$ cat src/rtl/btn_conditioner.sv
// Button conditioner for two raw active-low push buttons: 2-flop sync,
// counter debounce, press/release pulses and a 6-bit press counter on LEDs.
//
// Ports:
//   clk          system clock, rising edge
//   rst_n        asynchronous active-low reset
//   btn1, btn2   raw buttons, active-low, asynchronous to clk
//   btn1_level   debounced button 1, active-high
//   btn2_level   debounced button 2, active-high
//   btn1_press   one-cycle pulse on debounced press of button 1
//   btn2_press   one-cycle pulse on debounced press of button 2
//   btn1_release one-cycle pulse on debounced release of button 1
//   btn2_release one-cycle pulse on debounced release of button 2
//   led          active-low LED drive, ~press_count
module btn_conditioner #(
    parameter int DB_CYCLES = 540000
) (
    input  logic       clk,
    input  logic       rst_n,
    input  logic       btn1,
    input  logic       btn2,
    output logic       btn1_level,
    output logic       btn2_level,
    output logic       btn1_press,
    output logic       btn2_press,
    output logic       btn1_release,
    output logic       btn2_release,
    output logic [5:0] led
);

    localparam int CNT_W = $clog2(DB_CYCLES + 1);
    localparam logic [CNT_W-1:0] LAST = CNT_W'(DB_CYCLES - 1);

    // Index 0 is button 1, index 1 is button 2.
    logic [1:0]       s1;
    logic [1:0]       s2;
    logic [1:0]       sync;
    logic [1:0]       level;
    logic [1:0]       press;
    logic [1:0]       release_p;
    logic [CNT_W-1:0] cnt [2];
    logic [5:0]       press_count;

    // Inversion after the second stage makes the debouncer work active-high.
    assign sync = ~s2;

    always_ff @(posedge clk or negedge rst_n) begin
        if (!rst_n) begin
            s1 <= 2'b11;
            s2 <= 2'b11;
        end else begin
            s1 <= {btn2, btn1};
            s2 <= s1;
        end
    end

    // The flip edge also raises the pulse, so the pulse is high exactly in
    // the first cycle of the new level.
    always_ff @(posedge clk or negedge rst_n) begin
        if (!rst_n) begin
            level     <= 2'b00;
            press     <= 2'b00;
            release_p <= 2'b00;
            for (int i = 0; i < 2; i++) begin
                cnt[i] <= '0;
            end
        end else begin
            for (int i = 0; i < 2; i++) begin
                press[i]     <= 1'b0;
                release_p[i] <= 1'b0;
                if (sync[i] == level[i]) begin
                    cnt[i] <= '0;
                end else if (cnt[i] == LAST) begin
                    level[i]     <= sync[i];
                    cnt[i]       <= '0;
                    press[i]     <= sync[i];
                    release_p[i] <= ~sync[i];
                end else begin
                    cnt[i] <= cnt[i] + 1'b1;
                end
            end
        end
    end

    // Clear has priority over increment when both pulses coincide.
    always_ff @(posedge clk or negedge rst_n) begin
        if (!rst_n) begin
            press_count <= 6'd0;
        end else if (press[1]) begin
            press_count <= 6'd0;
        end else if (press[0]) begin
            press_count <= press_count + 6'd1;
        end
    end

    assign btn1_level   = level[0];
    assign btn2_level   = level[1];
    assign btn1_press   = press[0];
    assign btn2_press   = press[1];
    assign btn1_release = release_p[0];
    assign btn2_release = release_p[1];
    assign led          = ~press_count;

endmodule

$ cat config.mk
export PLATFORM = ihp-sg13g2
export DESIGN_NAME = btn_conditioner
export DESIGN_NICKNAME = d
export VERILOG_FILES = /design/src/rtl/btn_conditioner.sv
export SDC_FILE = /design/constraint.sdc
export NUM_CORES = 1
export LEC_CHECK = 0
export ABC_AREA = 0
export CORE_MARGIN = 25
export CORE_UTILIZATION = 60
export CTS_BUF_LIST = sg13g2_buf_8 sg13g2_buf_16
export CTS_CLUSTER_DIAMETER = 30
export DETAILED_ROUTE_END_ITERATION = 7
export DONT_BUFFER_PORTS = 1
export PLACE_DENSITY = 0.8
export RECOVER_POWER = 25
export SLEW_MARGIN = 0
export SYNTH_ARGS = -nofsm -noshare
export SYNTH_HDL_FRONTEND = slang
export SYNTH_SLANG_ARGS = --single-unit
$ cat constraint.sdc
create_clock -name clk -period 3.1 [get_ports clk]
set_clock_uncertainty 0.05 [all_clocks]
set_input_delay 0.465 -clock clk [delete_from_list [all_inputs] [get_ports clk]]
set_output_delay 0.465 -clock clk [all_outputs]
set_load 0.03 [all_outputs]
$ cat ihp-sg13g2_excerpts/config.mk
# Excerpt of ihp-sg13g2/config.mk
# A value set with ?= is a default, which the design's own settings replace.
export DONT_USE_CELLS += \
sg13g2_lgcp_1 \
sg13g2_sighold \
sg13g2_slgcp_1 \
sg13g2_dfrbp_2
export IO_PLACER_V ?= Metal2
export IO_PLACER_H ?= Metal3
export CORE_MARGIN ?= 17.5
export PLACE_DENSITY ?= 0.65
export MIN_ROUTING_LAYER    ?= Metal2
export MAX_ROUTING_LAYER    ?= Metal5
$ cat ihp-sg13g2_excerpts/tech.lef
# Excerpt of ihp-sg13g2/lef/sg13g2_tech.lef
LAYER Metal1
  TYPE ROUTING ;
  DIRECTION HORIZONTAL ;
  PITCH 0.42 ;
  WIDTH 0.16 ;
END Metal1
LAYER Metal2
  TYPE ROUTING ;
  DIRECTION VERTICAL ;
  PITCH 0.48 ;
  WIDTH 0.20 ;
END Metal2
LAYER Metal3
  TYPE ROUTING ;
  DIRECTION HORIZONTAL ;
  PITCH 0.42 ;
  WIDTH 0.20 ;
END Metal3
LAYER Metal4
  TYPE ROUTING ;
  DIRECTION VERTICAL ;
  PITCH 0.48 ;
  WIDTH 0.20 ;
END Metal4
LAYER Metal5
  TYPE ROUTING ;
  DIRECTION HORIZONTAL ;
  PITCH 0.42 ;
  WIDTH 0.20 ;
END Metal5
# Excerpt of ihp-sg13g2/lef/sg13g2_stdcell.lef
SITE CoreSite
  CLASS CORE ;
  SIZE 0.48 BY 3.78 ;
END CoreSite
$ cat ihp-sg13g2_excerpts/setRC.tcl
# Excerpt of ihp-sg13g2/setRC.tcl
# kohm/um and pF/um, for estimates until the routed wires are extracted.
set_layer_rc -layer Metal2 -resistance 2.53519E-03 -capacitance 1.69121E-04
set_layer_rc -layer Metal3 -resistance 1.54329E-03 -capacitance 1.82832E-04
set_layer_rc -layer Metal4 -resistance 6.31424E-04 -capacitance 1.66454E-04
set_layer_rc -layer Metal5 -resistance 6.84051E-04 -capacitance 8.57431E-05
set_wire_rc -signal -resistance 2.07259E-03 -capacitance 1.73072E-04
set_wire_rc -clock -resistance 2.48603E-03 -capacitance 1.44812E-04
$ cat ihp-sg13g2_excerpts/cells.lib
/* Parts of the Liberty data used for synthesis and timing (excerpt, values as in the source). It
   holds, for a selection of cell families, the type with the most total area after synthesis of run
   1. It also covers part of the worst setup path after layout of run 1. Delay tables are given for
   some arcs of that path. The other tables are samples, cut to their first index points. Other
   cells, attributes and tables are omitted. */
/* ihp-sg13g2/lib/sg13g2_stdcell_typ_1p20V_25C.lib */
library (sg13g2_stdcell_typ_1p20V_25C) {
  delay_model : table_lookup;
  capacitive_load_unit (1,pf);
  leakage_power_unit : "1pW";
  time_unit : "1ns";
  voltage_unit : "1V";
  nom_temperature : 25;
  nom_voltage : 1.2;
  operating_conditions (sg13g2_stdcell_typ_1p20V_25C) {
    process : 1;
    temperature : 25;
    voltage : 1.2;
  }
  power_lut_template (POWER_7x7ds1) {
    variable_1 : input_transition_time;
    variable_2 : total_output_net_capacitance;
  }
  lu_table_template (TIMING_DELAY_7x7ds1) {
    variable_1 : input_net_transition;
    variable_2 : total_output_net_capacitance;
  }
  power_lut_template (passive_POWER_7x1ds1) {
    variable_1 : input_transition_time;
  }
  cell (sg13g2_and4_1) {
    area : 14.5152;
    pin (X) {
      direction : "output";
      function : "(A*B*C*D)";
      max_capacitance : 0.3;
      timing () {
        related_pin : "B";
        timing_sense : positive_unate;
        timing_type : combinational;
        cell_rise (TIMING_DELAY_7x7ds1) {
          index_1 ("0.0186, 0.0966, 0.174, 0.3294, 0.6408, 1.263, 2.5074");
          index_2 ("0.001, 0.0234, 0.039, 0.0648, 0.108, 0.18, 0.3");
          values ( \
            "0.127583, 0.210797, 0.255763, 0.328406, 0.44857, 0.647727, 0.979931", \
            "0.157046, 0.240545, 0.285983, 0.35858, 0.478557, 0.678141, 1.0117", \
            "0.18056, 0.26552, 0.311143, 0.383898, 0.504006, 0.703886, 1.036", \
            "0.217087, 0.304998, 0.350972, 0.42413, 0.544678, 0.744496, 1.07682", \
            "0.270831, 0.3647, 0.411112, 0.48413, 0.604255, 0.804193, 1.13718", \
            "0.345623, 0.453648, 0.501508, 0.574126, 0.69408, 0.894551, 1.22651", \
            "0.453219, 0.583462, 0.636456, 0.712449, 0.833553, 1.03429, 1.36555" \
          );
        }
      }
    }
    pin (A) {
      direction : "input";
      capacitance : 0.00236977;
    }
    pin (B) {
      direction : "input";
      capacitance : 0.00249579;
    }
    pin (C) {
      direction : "input";
      capacitance : 0.00249119;
    }
    pin (D) {
      direction : "input";
      capacitance : 0.00249915;
    }
  }
  cell (sg13g2_dfrbpq_1) {
    area : 48.9888;
    cell_leakage_power : 510.516;
    pin (Q) {
      direction : "output";
      function : "IQ";
      max_capacitance : 0.3;
      timing () {
        related_pin : "CLK";
        timing_sense : non_unate;
        timing_type : rising_edge;
        cell_rise (TIMING_DELAY_7x7ds1) {
          index_1 ("0.0186, 0.0966, 0.174, 0.3294, 0.6408, 1.263, 2.5074");
          index_2 ("0.001, 0.0234, 0.039, 0.0648, 0.108, 0.18, 0.3");
          values ( \
            "0.156312, 0.221556, 0.264872, 0.336742, 0.456284, 0.655461, 0.98727", \
            "0.193883, 0.259702, 0.303134, 0.374646, 0.494267, 0.693571, 1.02603", \
            "0.219552, 0.28525, 0.328671, 0.400172, 0.519756, 0.718981, 1.05283", \
            "0.258003, 0.323679, 0.367198, 0.438686, 0.558207, 0.75734, 1.0894", \
            "0.313349, 0.378983, 0.422406, 0.494019, 0.613563, 0.812697, 1.14462", \
            "0.389671, 0.455303, 0.498808, 0.570266, 0.689911, 0.889149, 1.22102", \
            "0.492522, 0.55849, 0.601935, 0.673454, 0.793027, 0.992345, 1.32417" \
          );
        }
      }
    }
    pin (CLK) {
      direction : "input";
      capacitance : 0.00276968;
      internal_power () {
        rise_power (passive_POWER_7x1ds1) {
          index_1 ("0.0186, 0.0966");
          values ( \
            "0.0110468, 0.0106605" \
          );
        }
      }
    }
    pin (D) {
      direction : "input";
      capacitance : 0.00141962;
    }
    pin (RESET_B) {
      direction : "input";
      capacitance : 0.00508666;
    }
    ff (IQ,IQN) {
      clear : "RESET_B'";
      clocked_on : "CLK";
      next_state : "D";
    }
  }
  cell (sg13g2_nand4_1) {
    area : 10.8864;
    cell_leakage_power : 91.5718;
    pin (Y) {
      direction : "output";
      function : "!(A*B*C*D)";
      max_capacitance : 0.3;
      timing () {
        related_pin : "A";
        timing_sense : negative_unate;
        timing_type : combinational;
        cell_fall (TIMING_DELAY_7x7ds1) {
          index_1 ("0.0186, 0.0966, 0.174, 0.3294, 0.6408, 1.263, 2.5074");
          index_2 ("0.001, 0.0234, 0.039, 0.0648, 0.108, 0.18, 0.3");
          values ( \
            "0.0571422, 0.23621, 0.358715, 0.560983, 0.899797, 1.46363, 2.40448", \
            "0.0832838, 0.269501, 0.392465, 0.595222, 0.934148, 1.49842, 2.43911", \
            "0.101703, 0.302745, 0.426483, 0.629321, 0.968394, 1.53301, 2.47339", \
            "0.128065, 0.362824, 0.492718, 0.69756, 1.03638, 1.60097, 2.54196", \
            "0.166688, 0.458366, 0.607765, 0.829731, 1.17673, 1.74079, 2.68016", \
            "0.222943, 0.598115, 0.783269, 1.04512, 1.43144, 2.02012, 2.9652", \
            "0.306275, 0.798252, 1.03454, 1.36326, 1.83016, 2.50546, 3.51282" \
          );
        }
      }
    }
    pin (A) {
      direction : "input";
      capacitance : 0.00287103;
    }
    pin (B) {
      direction : "input";
      capacitance : 0.00301034;
    }
    pin (C) {
      direction : "input";
      capacitance : 0.00302907;
    }
    pin (D) {
      direction : "input";
      capacitance : 0.00299934;
    }
  }
  cell (sg13g2_nor2_1) {
    area : 7.2576;
    cell_leakage_power : 82.9235;
    pin (Y) {
      direction : "output";
      function : "!(A+B)";
      max_capacitance : 0.3;
    }
    pin (A) {
      direction : "input";
      capacitance : 0.00304068;
    }
    pin (B) {
      direction : "input";
      capacitance : 0.00291906;
    }
  }
  cell (sg13g2_or3_1) {
    area : 12.7008;
    cell_leakage_power : 121.923;
    pin (X) {
      direction : "output";
      function : "(A+B+C)";
      max_capacitance : 0.3;
    }
    pin (A) {
      direction : "input";
      capacitance : 0.00259423;
    }
    pin (B) {
      direction : "input";
      capacitance : 0.00252763;
    }
    pin (C) {
      direction : "input";
      capacitance : 0.00240308;
    }
  }
  cell (sg13g2_xnor2_1) {
    area : 14.5152;
    cell_leakage_power : 194.767;
    pin (Y) {
      direction : "output";
      function : "!(A^B)";
      max_capacitance : 0.3;
      internal_power () {
        related_pin : "B";
        rise_power (POWER_7x7ds1) {
          index_1 ("0.0186, 0.0966, 0.174");
          index_2 ("0.001, 0.0234, 0.039");
          values ( \
            "0.00795466, 0.0079216, 0.00774113", \
            "0.00761747, 0.00777512, 0.00773681", \
            "0.00762305, 0.00778906, 0.00773407" \
          );
        }
      }
    }
    pin (A) {
      direction : "input";
      capacitance : 0.00562179;
    }
    pin (B) {
      direction : "input";
      capacitance : 0.00508831;
    }
  }
}
---- Word-level counts from Yosys, hierarchy flattened ----
Index checks and enable logic that the tools add are counted.
storage, ports and cells
  flip-flop bits (word level) ............. 56
  bits in latches ......................... 0
  RAM bits ................................ 0
  memory bits (read-only) ................. 0
  input port bits ......................... 4
  output and inout bits ................... 12
  logic and storage cells ................. 39
  memories kept ........................... 0
operators by class
  add/subtract/negate cells ............... 3
  $mul .................................... 0
  div/mod/pow operators ................... 0
  magnitude comparators ................... 0
  equality and inequality tests ........... 4
  shift operators ......................... 0
  mux-type cells .......................... 14
  bitwise gates (word level) .............. 6
  reduce and logical (&&, ||, !) cells .... 3
operators with widths
  kind                                            count
  2-to-1 mux 20 bit                               4
  adder 20 x 1 -> 20 bit (second input constant)  2
  equality test 20 bit (second input constant)    2
  2-to-1 mux 6 bit                                2
  2-to-1 mux 1 bit                                8
  adder 6 x 1 -> 6 bit (second input constant)    1
  NOT 6 bit                                       1
  NOT 1 bit                                       4
  AND reduction 2 bit                             2
  equality test 1 bit                             2
  NOT 2 bit                                       1
  nonzero test 2 bit                              1

---- Depth between registers and ports, before layout ----
Gate-level depths: netlist of run 1.
  word-level depth ........................ 4
  depth in mapped cells ................... 7
  depth with buffers taken out ............ 4

---- Worst setup path before layout of run 1 ----
No wires, ideal clock.
  path kind ............................... register to register
  start ................................... register cnt[21] (netlist bit)
  end ..................................... register cnt[39] (netlist bit)
  setup time .............................. 0.138 ns
  data arrival time ....................... 0.928 ns
  required time ........................... 2.912 ns
  path slack .............................. 1.984 ns
  cell stages (with the launch flop) ...... 6
  path buffers ............................ 1
  period minus slack after synthesis ...... 1.116 ns
  cells stage by stage .................... dfrbpq_1 -> nand4_1 -> buf_2 -> or4_1 -> or3_1 -> a221oi_1
on the way
  word-level cells in the longest chain between the ends .. 3
  elaborated cells between the ends (all ways) .. 4
  those cells by class .................... 1 x add/sub; 1 x eq/ne; 2 x mux
ends and longest elaborated chain
  what                                                            RTL line  RTL
  start, declared                                                 41        logic [CNT_W-1:0] cnt [2];
  start signal, assigned by index                                 79        cnt[i] <= cnt[i] + 1'b1;
  adder 20 x 1 -> 20 bit or equality test 20 bit (tied branches)  79, 73
  2-to-1 mux 20 bit (*)                                           73        end else if (cnt[i] == LAST) begin
  2-to-1 mux 20 bit (*)                                           71        if (sync[i] == level[i]) begin
Every way passes the cells marked *; elsewhere a longest branch is shown, timed or not.
A chain may end at the register's enable or synchronous reset.

---- Final worst setup path of run 1 ----
  start ................................... register cnt[1] (netlist bit)
  end ..................................... register cnt[14] (netlist bit)
Same word-level chain as after synthesis.

---- Cells and area after synthesis of run 1, for the excerpt's cell types ----
cells by type
  library cell                   count  total area (µm²)
  dfrbpq_1                       56     2,743.4
  xnor2_1                        21     304.8
  nor2_1                         33     239.5
  nand4_1                        14     152.4
  or3_1                          9      114.3
  and4_1                         3      43.5
  types not in the excerpt (21)  130    1,268.3
  total                          266    4,866.2

---- Worst setup path after layout of run 1, arc by arc ----
Loads are pin plus wire capacitance. Wire resistance can move a delay away from a plain table lookup.
launch
  path kind ............................... register to register
  launch clock arrival .................... 0.1703 ns
arc by arc
  library cell  timing arc  transitions   input wire delay (ns)  slew at the input (ns)  fanout  load capacitance (pF)  arc delay (ns)
  dfrbpq_1      CLK to Q    rise to rise  0.0000                 0.0289                  4       0.0191                 0.2139
  and4_1        B to X      rise to rise  0.0002                 0.0851                  5       0.0271                 0.2466
  nand4_1       A to Y      rise to fall  0.0005                 0.1275                  3       0.0148                 0.2092
  buf_1         A to X      fall to fall  0.0002                 0.1993                  8       0.0355                 0.1953
  buf_1         A to X      fall to fall  0.0005                 0.1165                  8       0.0330                 0.1688
  or3_1         B to X      fall to fall  0.0006                 0.1082                  1       0.0036                 0.1681
  a21oi_1       A2 to Y     fall to rise  0.0000                 0.0359                  1       0.0038                 0.0777
at the end point
  data arrival time ....................... 1.4520 ns
  required time ........................... 3.0886 ns
  path slack .............................. 1.6366 ns

==> impl_metrics.json, run 1 <==
{
  "status": "completed",
  "yosysMostFrequentCell": "dfrbpq_1",
  "finalSetupViolations": 0,
  "clk_pin_slew_ns": 0.03,
  "totalWireLength_um": 6450,
  "yosys_warnings": 1,
  "cts_root_buf": "buf_8",
  "finalSetupTns_ns": 0,
  "fin_cells": 274,
  "preCtsSetupSlack_ns": 1.68,
  "cts_hold_buf": 0,
  "grt_max_degree": 57,
  "grt_overflow": 0,
  "fmaxAchievable_ghz": 0.683,
  "ys_ff_latch": 56,
  "power_mw": 1.37,
  "viasPerCell": 6.60,
  "grt_pass1_vias": 1797,
  "design.core.area_um2": 7760,
  "crit_arrival_ns": 1.45,
  "syn_to_final_growth_pct": 3.77,
  "synthFlopType": "dfrbpq_1",
  "cts_buffer_depth": 2,
  "worstMarginPinSlew_ns": 0.454,
  "cts_max_level": 3,
  "hp-class": "flip-flop to flip-flop",
  "die_area_um2": 19600,
  "io_buffers": 0,
  "wl_per_cell_um": 23.6,
  "cts_setup_buffers": 0,
  "rows": 23,
  "finalCriticalPeriod_ns": 1.46,
  "drive_gt1_share_pct": 4.01,
  "critical_path.cell_chain": "and4_1, nand4_1, buf_1, buf_1, or3_1, a21oi_1",
  "drc": 0,
  "postSynthNetCount": 270,
  "crit_top_cell": "buf_1",
  "layout_setup_ws_ns": 1.64,
  "finalCritPeriodShare_pct": 47.2,
  "cp_top_family": "simple AND/OR/NAND/NOR gates",
  "critPathRequiredTime_ns": 3.09,
  "initial_core_util_pct": 62.7,
  "endpoint_kind": "flip-flop",
  "syn_avg_cell_area_um2": 18.3,
  "total_leakage_power_nw": 193,
  "antenna_found_initial": 0,
  "ys_seq_area_share_pct": 56.4,
  "drv_fanout": 0,
  "place_congestion": 0.508,
  "clock_sinks": 56,
  "grt_pass1_wl_um": 10700,
  "cts_tree": "built",
  "drt-initial-drc-count": 149,
  "cts_resized": 0,
  "postRouteAntennaNets": 0,
  "finalHoldViolations": 0,
  "final_area_um2": 5050,
  "place_inst": 265,
  "synth.top_cell.area_share_pct": 56.4,
  "max_cap_violations": 0,
  "rsz0062_at_grt": "false",
  "post_dp_cell_area_um2": 4840,
  "critPathBufInv": 2,
  "clock_latency_ns": 0.17,
  "slew_headroom_pct": 81.9,
  "crit_slowest_cell": "and4_1",
  "die_x_um": 140,
  "grt_usage_pct": 4.77,
  "cts_inserted_buffers": 9,
  "synth_top_cell_by_area": "dfrbpq_1",
  "chipHeight_um": 140,
  "dp_hpwl_um": 4640,
  "drt-pass1-iter-count": 4,
  "netlist_instances": 266,
  "drv_slew": 0,
  "p_per_area_nw_per_um2": 272,
  "antennaDiodeCount": 0,
  "irDropWorstVdd_mv": 1.70,
  "netlist_top_cells_area": "dfrbpq_1 (56%), xnor2_1 (6.3%), nor2_1 (4.9%)",
  "cp_max_fo": 8,
  "boundaryPins": 16,
  "start_kind": "flip-flop",
  "tap_cells": 0,
  "nets": 280,
  "max_stage_delay_ns": 0.25,
  "syn_area_um2": 4870,
  "crit_type": "flip-flop to flip-flop",
  "via_count": 1808,
  "synthDistinctLibCells": 27,
  "synth_top_cells_by_count": "dfrbpq_1 (56), nor2_1 (33), xnor2_1 (21)"
}
routing by layer:
| metal | part of all wire, % | global-route usage [%] | wire length [um] | vias to the layer above |
|---|---|---|---|---|
| Metal5 | 0 | 0 | 0 | - |
| Metal3 | 48 | 7.66 | 3100 | 20 |
| Metal2 | 50 | 11.9 | 3250 | 823 |
| Metal1 | - | - | - | 965 |
| Metal4 | 1.6 | 0.0236 | 102 | 0 |
cells by family (layout without fill, tap and decap cells):
logic type      after synthesis  in the layout  synth area share, %
compound gates               21             21                 4.03
xor+xnor                     34             34                 10.1
buf+inv                      28             36                 3.99
flops                        56             56                 56.4
mux                           3              3                 1.12
simple gates                124            124                 24.3
sequential cells by signal, indices dropped and copies added (netlist names):
signal / cells
cnt: 40
release_p: 2
press_count: 6
level: 2
press: 2
s2: 2
s1: 2
path summary, 6_finish.rpt:
| path | slack [ns] | endpoint | startpoint | cells after the start |
|---|---|---|---|---|
| max in group asynchronous | 2.62 | cnt[36] | rst_n | 0 |
| setup / recovery | 1.64 | cnt[14] | cnt[1] | 6 |
| min in group asynchronous | 0.34 | cnt[20] | rst_n | 0 |
| hold / removal | 0.14 | s2[1] | s1[1] | 0 |
| setup reg to reg | 1.64 | cnt[14] | cnt[1] | 6 |
| hold reg to reg | 0.14 | s2[1] | s1[1] | 0 |
final cells by class:
cell class,count,area [um^2]
sequential,56,2740
inverter,17,92.5
timing repair buffer,10,72.6
clock buffer,9,212
fill,368,2710
multi-input combinational,182,1930
where the power goes:
part / total, mW / switching, mW / internal, mW
combinational: 0.0128 / 0.00770 / 0.00508
clock: 0.371 / 0.157 / 0.213
sequential: 0.991 / 0.00532 / 0.986
total: 1.37 / 0.170 / 1.20
layout by cell type (no fill, tap or decap), drive strengths merged, types with 11 or more instances in the layout:
cell type	Yosys	layout
nand3	12	12
nor3	13	13
nor2	33	33
o21ai	11	11
nand4	14	14
buf	11	19
nand2	12	12
xnor2	21	21
inv	17	17
dfrbpq	56	56
xor2	13	13
metrics by stage:
stage	utilization, %	hold WS (ns)
after floorplan	-	0.134
after global placement	62.3	0.134
after detailed placement	62.3	0.134
after CTS	65.1	0.141
after global routing	65.1	0.146
final	65.1	0.140
(Power assumes the default switching activity.)
==> run 2, diff against run 1 <==
- ABC_AREA: 0 -> 1
- clock period: 3.1 -> 1.35 ns (I/O delays scaled with it)
==> run 2 against run 1 <==
Effect of this change: the flow now finishes with violations (negative setup slack); largest cell class unchanged; clock power up 140%; die area down 4.5%; count of clock-buffer cells in the layout unchanged; highest routed layer unchanged; largest power group unchanged; area after synthesis down 6.9%; final area up 9.3%; sequential share of layout area down 4.4 points.
==> impl_metrics.json, run 2 <==
{
  "status": "complete, but fails checks",
  "violations": "negative setup slack",
  "synth.top_cell.area_share_pct": 60.6,
  "via_count": 2154,
  "whs_ns": 0.0274,
  "syn_area_um2": 4530,
  "netlist_instances": 278,
  "grt_overflow": 0,
  "cts_inserted_buffers": 9,
  "final_cell_mix": "buf_1 (76), nor2_1 (55), dfrbpq_1 (50)",
  "cts_max_level": 3,
  "reg2reg_to": "cnt[22]",
  "rsz0062_at_grt": "true",
  "endpoint_kind": "flip-flop",
  "fmaxAchievable_ghz": 0.582,
  "drive_gt1_share_pct": 18.2,
  "hp-class": "input pin to flip-flop",
  "finalCriticalPeriod_ns": 1.72,
  "largest_reg_flops": 40,
  "dp_hpwl_um": 4630,
  "top_register": "cnt",
  "rows": 22,
  "finalCritPeriodShare_pct": 127,
  "boundaryPins": 16,
  "drv_slew": 0,
  "irDropWorstVdd_mv": 3.72,
  "yosysMostFrequentCell": "nor2_1",
  "antennaDiodeCount": 0,
  "synthDistinctLibCells": 19,
  "finalSetupViolations": 25,
  "reg2regPathDepth": 19,
  "total_leakage_power_nw": 139,
  "chipHeight_um": 137,
  "critPathRequiredTime_ns": 1.32,
  "die_area_um2": 18700,
  "antenna_found_initial": 0,
  "syn_avg_cell_area_um2": 16.3,
  "top_regs": "cnt: 40 flops, press_count: 6 flops",
  "grt_pass1_vias": 2108,
  "use_metal4_pct": 0.0711,
  "synth.area.mux_share_pct": 0,
  "ys_seq_area_share_pct": 60.6,
  "wl_per_cell_um": 21.5,
  "cts_buffer_depth": 2,
  "totalWireLength_um": 8040,
  "synth_top_cells_by_count": "nor2_1 (63), dfrbpq_1 (56), inv_1 (50)",
  "grt_usage_pct": 5.60,
  "place_congestion": 0.486,
  "crit_arrival_ns": 1.69,
  "min_path_cells": 1,
  "fin_cells": 374,
  "design.core.area_um2": 7190,
  "finalHoldViolations": 0,
  "start_kind": "flip-flop",
  "max_cap_violations": 0,
  "p_per_area_nw_per_um2": 583,
  "initial_core_util_pct": 63.1,
  "cp_max_fo": 2,
  "worstHoldEndpoint": "s1[1]",
  "clock_latency_ns": 0.17,
  "grt_busiest_layer": "Metal2",
  "grt.metal3_usage_pct": 8.31,
  "yosys_warnings": 1,
  "clock_sinks": 56,
  "grt_pass1_wl_um": 12400,
  "synth_compound_area_share_pct": 0.400,
  "grt_max_degree": 57,
  "io_buffers": 0,
  "metal2_usage_pct": 14.8,
  "layout_setup_ws_ns": -0.368,
  "layout_commonest_cell": "buf_1",
  "tap_cells": 0,
  "cts_root_buf": "buf_8",
  "clk_pin_slew_ns": 0.03,
  "drc": 0,
  "synth_top_cell_by_area": "dfrbpq_1",
  "viasPerCell": 5.76,
  "die_x_um": 137,
  "worstReg2RegStart": "cnt[21]",
  "cts_tree": "built",
  "nets": 374,
  "synthSimpleGateAreaFrac_pct": 32.1,
  "synthXorXnorAreaFrac_pct": 0.641,
  "crit_type": "flip-flop to flip-flop",
  "ys_ff_latch": 56,
  "synthFlopType": "dfrbpq_1",
  "synth_comb_area_leader": "simple AND/OR/NAND/NOR gates",
  "drt-initial-drc-count": 220,
  "postSynthNetCount": 282,
  "place_inst": 316,
  "reg2reg_slack_ns": -0.37,
  "worstMarginPinSlew_ns": 0.288,
  "hp-start": "btn2",
  "drv_fanout": 0,
  "drt-pass1-iter-count": 4,
  "postRouteAntennaNets": 0,
  "netlist_top_cells_area": "dfrbpq_1 (61%), nor2_1 (10%), nor3_1 (9.6%)",
  "syn_to_final_growth_pct": 21.9,
  "slew_headroom_pct": 88.5
}
run 2: cell types whose count changed after synthesis, moves of 5 or more:
cell / change
nor3_2: +8
xnor2_1: -19
a21oi_1: -7
nor2_1: +30
o21ai_1: -11
nor3_1: +35
or3_1: -9
inv_1: +33
nand2_2: +5
nand4_1: -10
nand2_1: +6
xor2_1: -13
run 2: logic make-up after synthesis:
group / count (synthesis)
xor gates and xnor gates: 2
buffers and inverters: 52
DFF: 56
AOI/OAI and AO/OA: 2
and+or+nand+nor: 166
run 2: repair_timing:
item / in CTS / in global routing
hold buffers: 0 / 0
setup buffers: 42 / 30
pin swaps: 6 / 12
resized for setup: 14 / 31
endpoints found under the setup margin: 10 / 31
run 2: power breakdown:
part	switching, mW	internal [mW]
clock	0.391	0.505
sequential	0.00762	2.26
combinational	0.0330	0.0194
run 2: final cells by class:
type	count	area (um^2)
inverter	50	288
clock buffer	9	212
timing repair buffer	83	630
clock inverter	6	32.7
multi-input combinational	170	1600
sequential	56	2750
fill	284	1660
run 2: worst max-delay path, cell delays in order, from the launching register on:
cell and delay [ns]:
dfrbpq_2 0.20, nand2_2 0.06, buf_1 0.07, buf_1 0.06, buf_1 0.06, buf_1 0.06
buf_1 0.06, buf_1 0.07, buf_1 0.09, buf_1 0.08, buf_1 0.07, buf_1 0.06
buf_1 0.08, buf_1 0.07, buf_1 0.06, buf_1 0.06, buf_1 0.08, inv_1 0.05
nor2_1 0.04, nor3_1 0.12
run 2: through the flow:
stage | setup slack [ns] | util, % | setup TNS, ns | instance area [um^2] | power, mW
finish | -0.368 | 76.8 | -4.24 | 5520 | 3.22
global route | -0.514 | 76.8 | -7.32 | 5520 | 3.30
CTS | -0.166 | 75.2 | -2.46 | 5410 | 3.20
detailed placement | -0.182 | 66.9 | -1.23 | 4810 | 2.32
global placement | -0.100 | 66.9 | -0.431 | 4810 | 2.32
floorplan | -0.261 | - | -1.52 | 4530 | 2.31
run 2: routing by layer:
| metal | vias up | share of wire [%] | wire length (um) |
|---|---|---|---|
| Metal5 | - | 0 | 0 |
| Metal2 | 970 | 56 | 4500 |
| Metal1 | 1119 | - | - |
| Metal4 | 0 | 3.9 | 312 |
| Metal3 | 65 | 40 | 3230 |
run 2: worst max-delay path by stage:
stage | from | endpoint | slack, ns | cells after the start
floorplan | cnt[1] | cnt[19] | -0.26 | 11
global placement | cnt[21] | cnt[39] | -0.10 | 11
global route | cnt[21] | cnt[21] | -0.51 | 18
finish | cnt[21] | cnt[22] | -0.37 | 19
detailed placement | cnt[21] | cnt[39] | -0.18 | 11
CTS | cnt[21] | cnt[39] | -0.17 | 11
==> run 3, diff against run 2 <==
- CELL_PAD_IN_SITES_DETAIL_PLACEMENT: not set -> 0
- CELL_PAD_IN_SITES_GLOBAL_PLACEMENT: not set -> 1
- CORE_UTILIZATION: 60 -> 49
- PLACE_DENSITY: 0.8 -> not set
- PLACE_DENSITY_LB_ADDON: not set -> 0.15
==> run 3 against run 2 <==
Effect of this change: the flow still finishes with violations (negative setup slack); non-clock buffer count decreased by 33; via count shrank 15%; first-iteration DRC count down 71%; sequential share of layout area increased by 2.2 points; register-to-register slack improved by 0.20 ns; clock power grew 0.7%; hold slack lost 0.0018 ns; combinational power decreased by 26%; maximum frequency increased by 13%; count of clock-buffer cells in the layout unchanged; critical endpoint is now cnt[39]; largest power group unchanged.
==> impl_metrics.json, run 3 (same netlist as run 2, synthesis figures left out) <==
{
  "chipHeight_um": 146,
  "preCtsSetupSlack_ns": -0.183,
  "worstHoldEndpoint": "s1[1]",
  "postRouteAntennaNets": 0,
  "min_path_cells": 1,
  "clock_latency_ns": 0.17,
  "drt-pass1-iter-count": 4,
  "clk_pin_slew_ns": 0.03,
  "initial_core_util_pct": 50.2,
  "clock_sinks": 56,
  "violations": "negative setup slack",
  "syn_to_final_growth_pct": 16.6,
  "hp-class": "input pin to flip-flop",
  "antenna_found_initial": 0,
  "die_area_um2": 21400,
  "critPathRequiredTime_ns": 1.36,
  "totalWireLength_um": 6400,
  "finalSetupViolations": 9,
  "place_congestion": 0.503,
  "p_per_area_nw_per_um2": 607,
  "grt_usage_pct": 4.42,
  "drc": 0,
  "post_dp_cell_area_um2": 4810,
  "top_register": "cnt",
  "wl_per_cell_um": 18.7,
  "die_x_um": 146,
  "fillers": 500,
  "seq_power_share_pct": 70.7,
  "via_count": 1833,
  "rows": 25,
  "cts_max_level": 3,
  "p_sw_share_pct": 13.3,
  "reg2regPathDepth": 11,
  "crit_arrival_ns": 1.52,
  "seqCellArea_um2": 2750,
  "whs_ns": 0.0255,
  "power.share.clock_pct": 28.1,
  "final_cell_mix": "nor2_1 (55), inv_1 (51), dfrbpq_1 (50)",
  "worstReg2RegStart": "cnt[21]",
  "final_area_um2": 5280,
  "finalCritPeriodShare_pct": 112,
  "drt-initial-drc-count": 64,
  "cts_root_buf": "buf_8",
  "nets": 341,
  "crit_type": "flip-flop to flip-flop",
  "grt_pass1_wl_um": 10900,
  "total_leakage_power_nw": 254,
  "finalHoldViolations": 0,
  "boundaryPins": 16,
  "multi_input_area_um2": 1610,
  "tap_cells": 0,
  "drv_slew": 0,
  "slew_headroom_pct": 89.3,
  "cts_buffer_depth": 2,
  "reg2reg_slack_ns": -0.17,
  "status": "complete, but fails checks",
  "largest_reg_flops": 40,
  "design.core.area_um2": 9030,
  "final_util_pct": 58.5,
  "grt_max_degree": 57,
  "p_int_mw": 2.78,
  "rsz0062_at_grt": "true",
  "antennaDiodeCount": 0,
  "drv_fanout": 0,
  "start_kind": "flip-flop",
  "top_regs": "cnt: 40 flops, press_count: 6 flops",
  "reg2reg_to": "cnt[39]",
  "layout_commonest_cell": "nor2_1",
  "worstMarginPinSlew_ns": 0.268,
  "viasPerCell": 5.36,
  "fmaxAchievable_ghz": 0.660,
  "hp-start": "btn2",
  "cp_max_fo": 4,
  "max_cap_violations": 0,
  "grt_overflow": 0,
  "endpoint_kind": "flip-flop",
  "drive_gt1_share_pct": 19.6,
  "finalCriticalPeriod_ns": 1.52,
  "dp_hpwl_um": 4530,
  "combPwrFrac_pct": 1.2,
  "layout_setup_ws_ns": -0.165,
  "cts_tree": "built",
  "switching_power_mw": 0.425,
  "cts_inserted_buffers": 9,
  "irDropWorstVdd_mv": 6.04,
  "grt_pass1_vias": 1948,
  "io_buffers": 0
}
==> run 3: cell count changes in the layout (fill, tap and decap cells not counted), sizes merged <==
| cell | delta |
|---|---|
| buf | -33 |
| inv | +1 |
==> run 3: metal layers <==
layer	part of all wire (%)	global-route usage [%]	vias to the layer above	wire length (um)
Metal2	52	10.7	763	3320
Metal5	0.031	0	-	2
Metal1	-	-	1047	-
Metal3	46	7.34	21	2960
Metal4	1.8	0.0214	2	118
==> run 3: how the worst max path moves through the flow <==
stage | cells past startpoint | start | slack (ns) | endpoint
2_1_floorplan | 11 | cnt[1] | -0.26 | cnt[19]
3_3_place_gp | 11 | cnt[21] | -0.18 | cnt[39]
3_5_place_dp | 11 | cnt[21] | -0.18 | cnt[39]
4_1_cts | 11 | cnt[21] | -0.18 | cnt[39]
5_1_grt | 11 | cnt[21] | -0.30 | cnt[39]
6_report | 11 | cnt[21] | -0.17 | cnt[39]
==> run 3: layout make-up <==
type | count | share of cell area, %
flip-flops and latches | 56 | 52.1
clock inverters | 7 | 0.721
clock buffers | 9 | 4.02
multi-input cells | 170 | 30.6
repair buffers | 50 | 7.14
inverters | 50 | 5.43
==> run 3: repair_timing <==
item	4_1_cts	5_1_grt
setup buffers	10	3
pin swaps	4	6
hold buffers	0	0
cloned	0	0
resized for setup	14	27
endpoints found under the setup margin	11	22
==> run 3: stage by stage <==
stage	TNS, ns	cells	power, mW
2_1_floorplan	-1.52	278	2.31
3_3_place_gp	-0.691	316	2.32
3_5_place_dp	-1.13	316	2.32
4_1_cts	-0.979	341	3.23
5_1_grt	-2.65	342	3.31
6_report	-1.03	342	3.21
==> run 3: worst max-delay path: stages, from the launching register on <==
cell and delay, ns:
dfrbpq_2 0.19, nand2_2 0.06, nor3_2 0.08, nand4_1 0.16, nor3_2 0.11, nand3_1 0.13
nor3_2 0.12, nand3_1 0.13, nor3_2 0.15, nand2_2 0.08, nand2b_2 0.04, nor2b_2 0.09
==> run 3: power groups by stage <==
stage | sequential, mW | clock, mW | combinational, mW
after floorplan | 2.29 | 0 | 0.0218
after global placement | 2.29 | 0 | 0.0355
after detailed placement | 2.29 | 0 | 0.0351
after CTS | 2.27 | 0.927 | 0.0380
after global routing | 2.27 | 1.00 | 0.0452
final | 2.27 | 0.902 | 0.0386
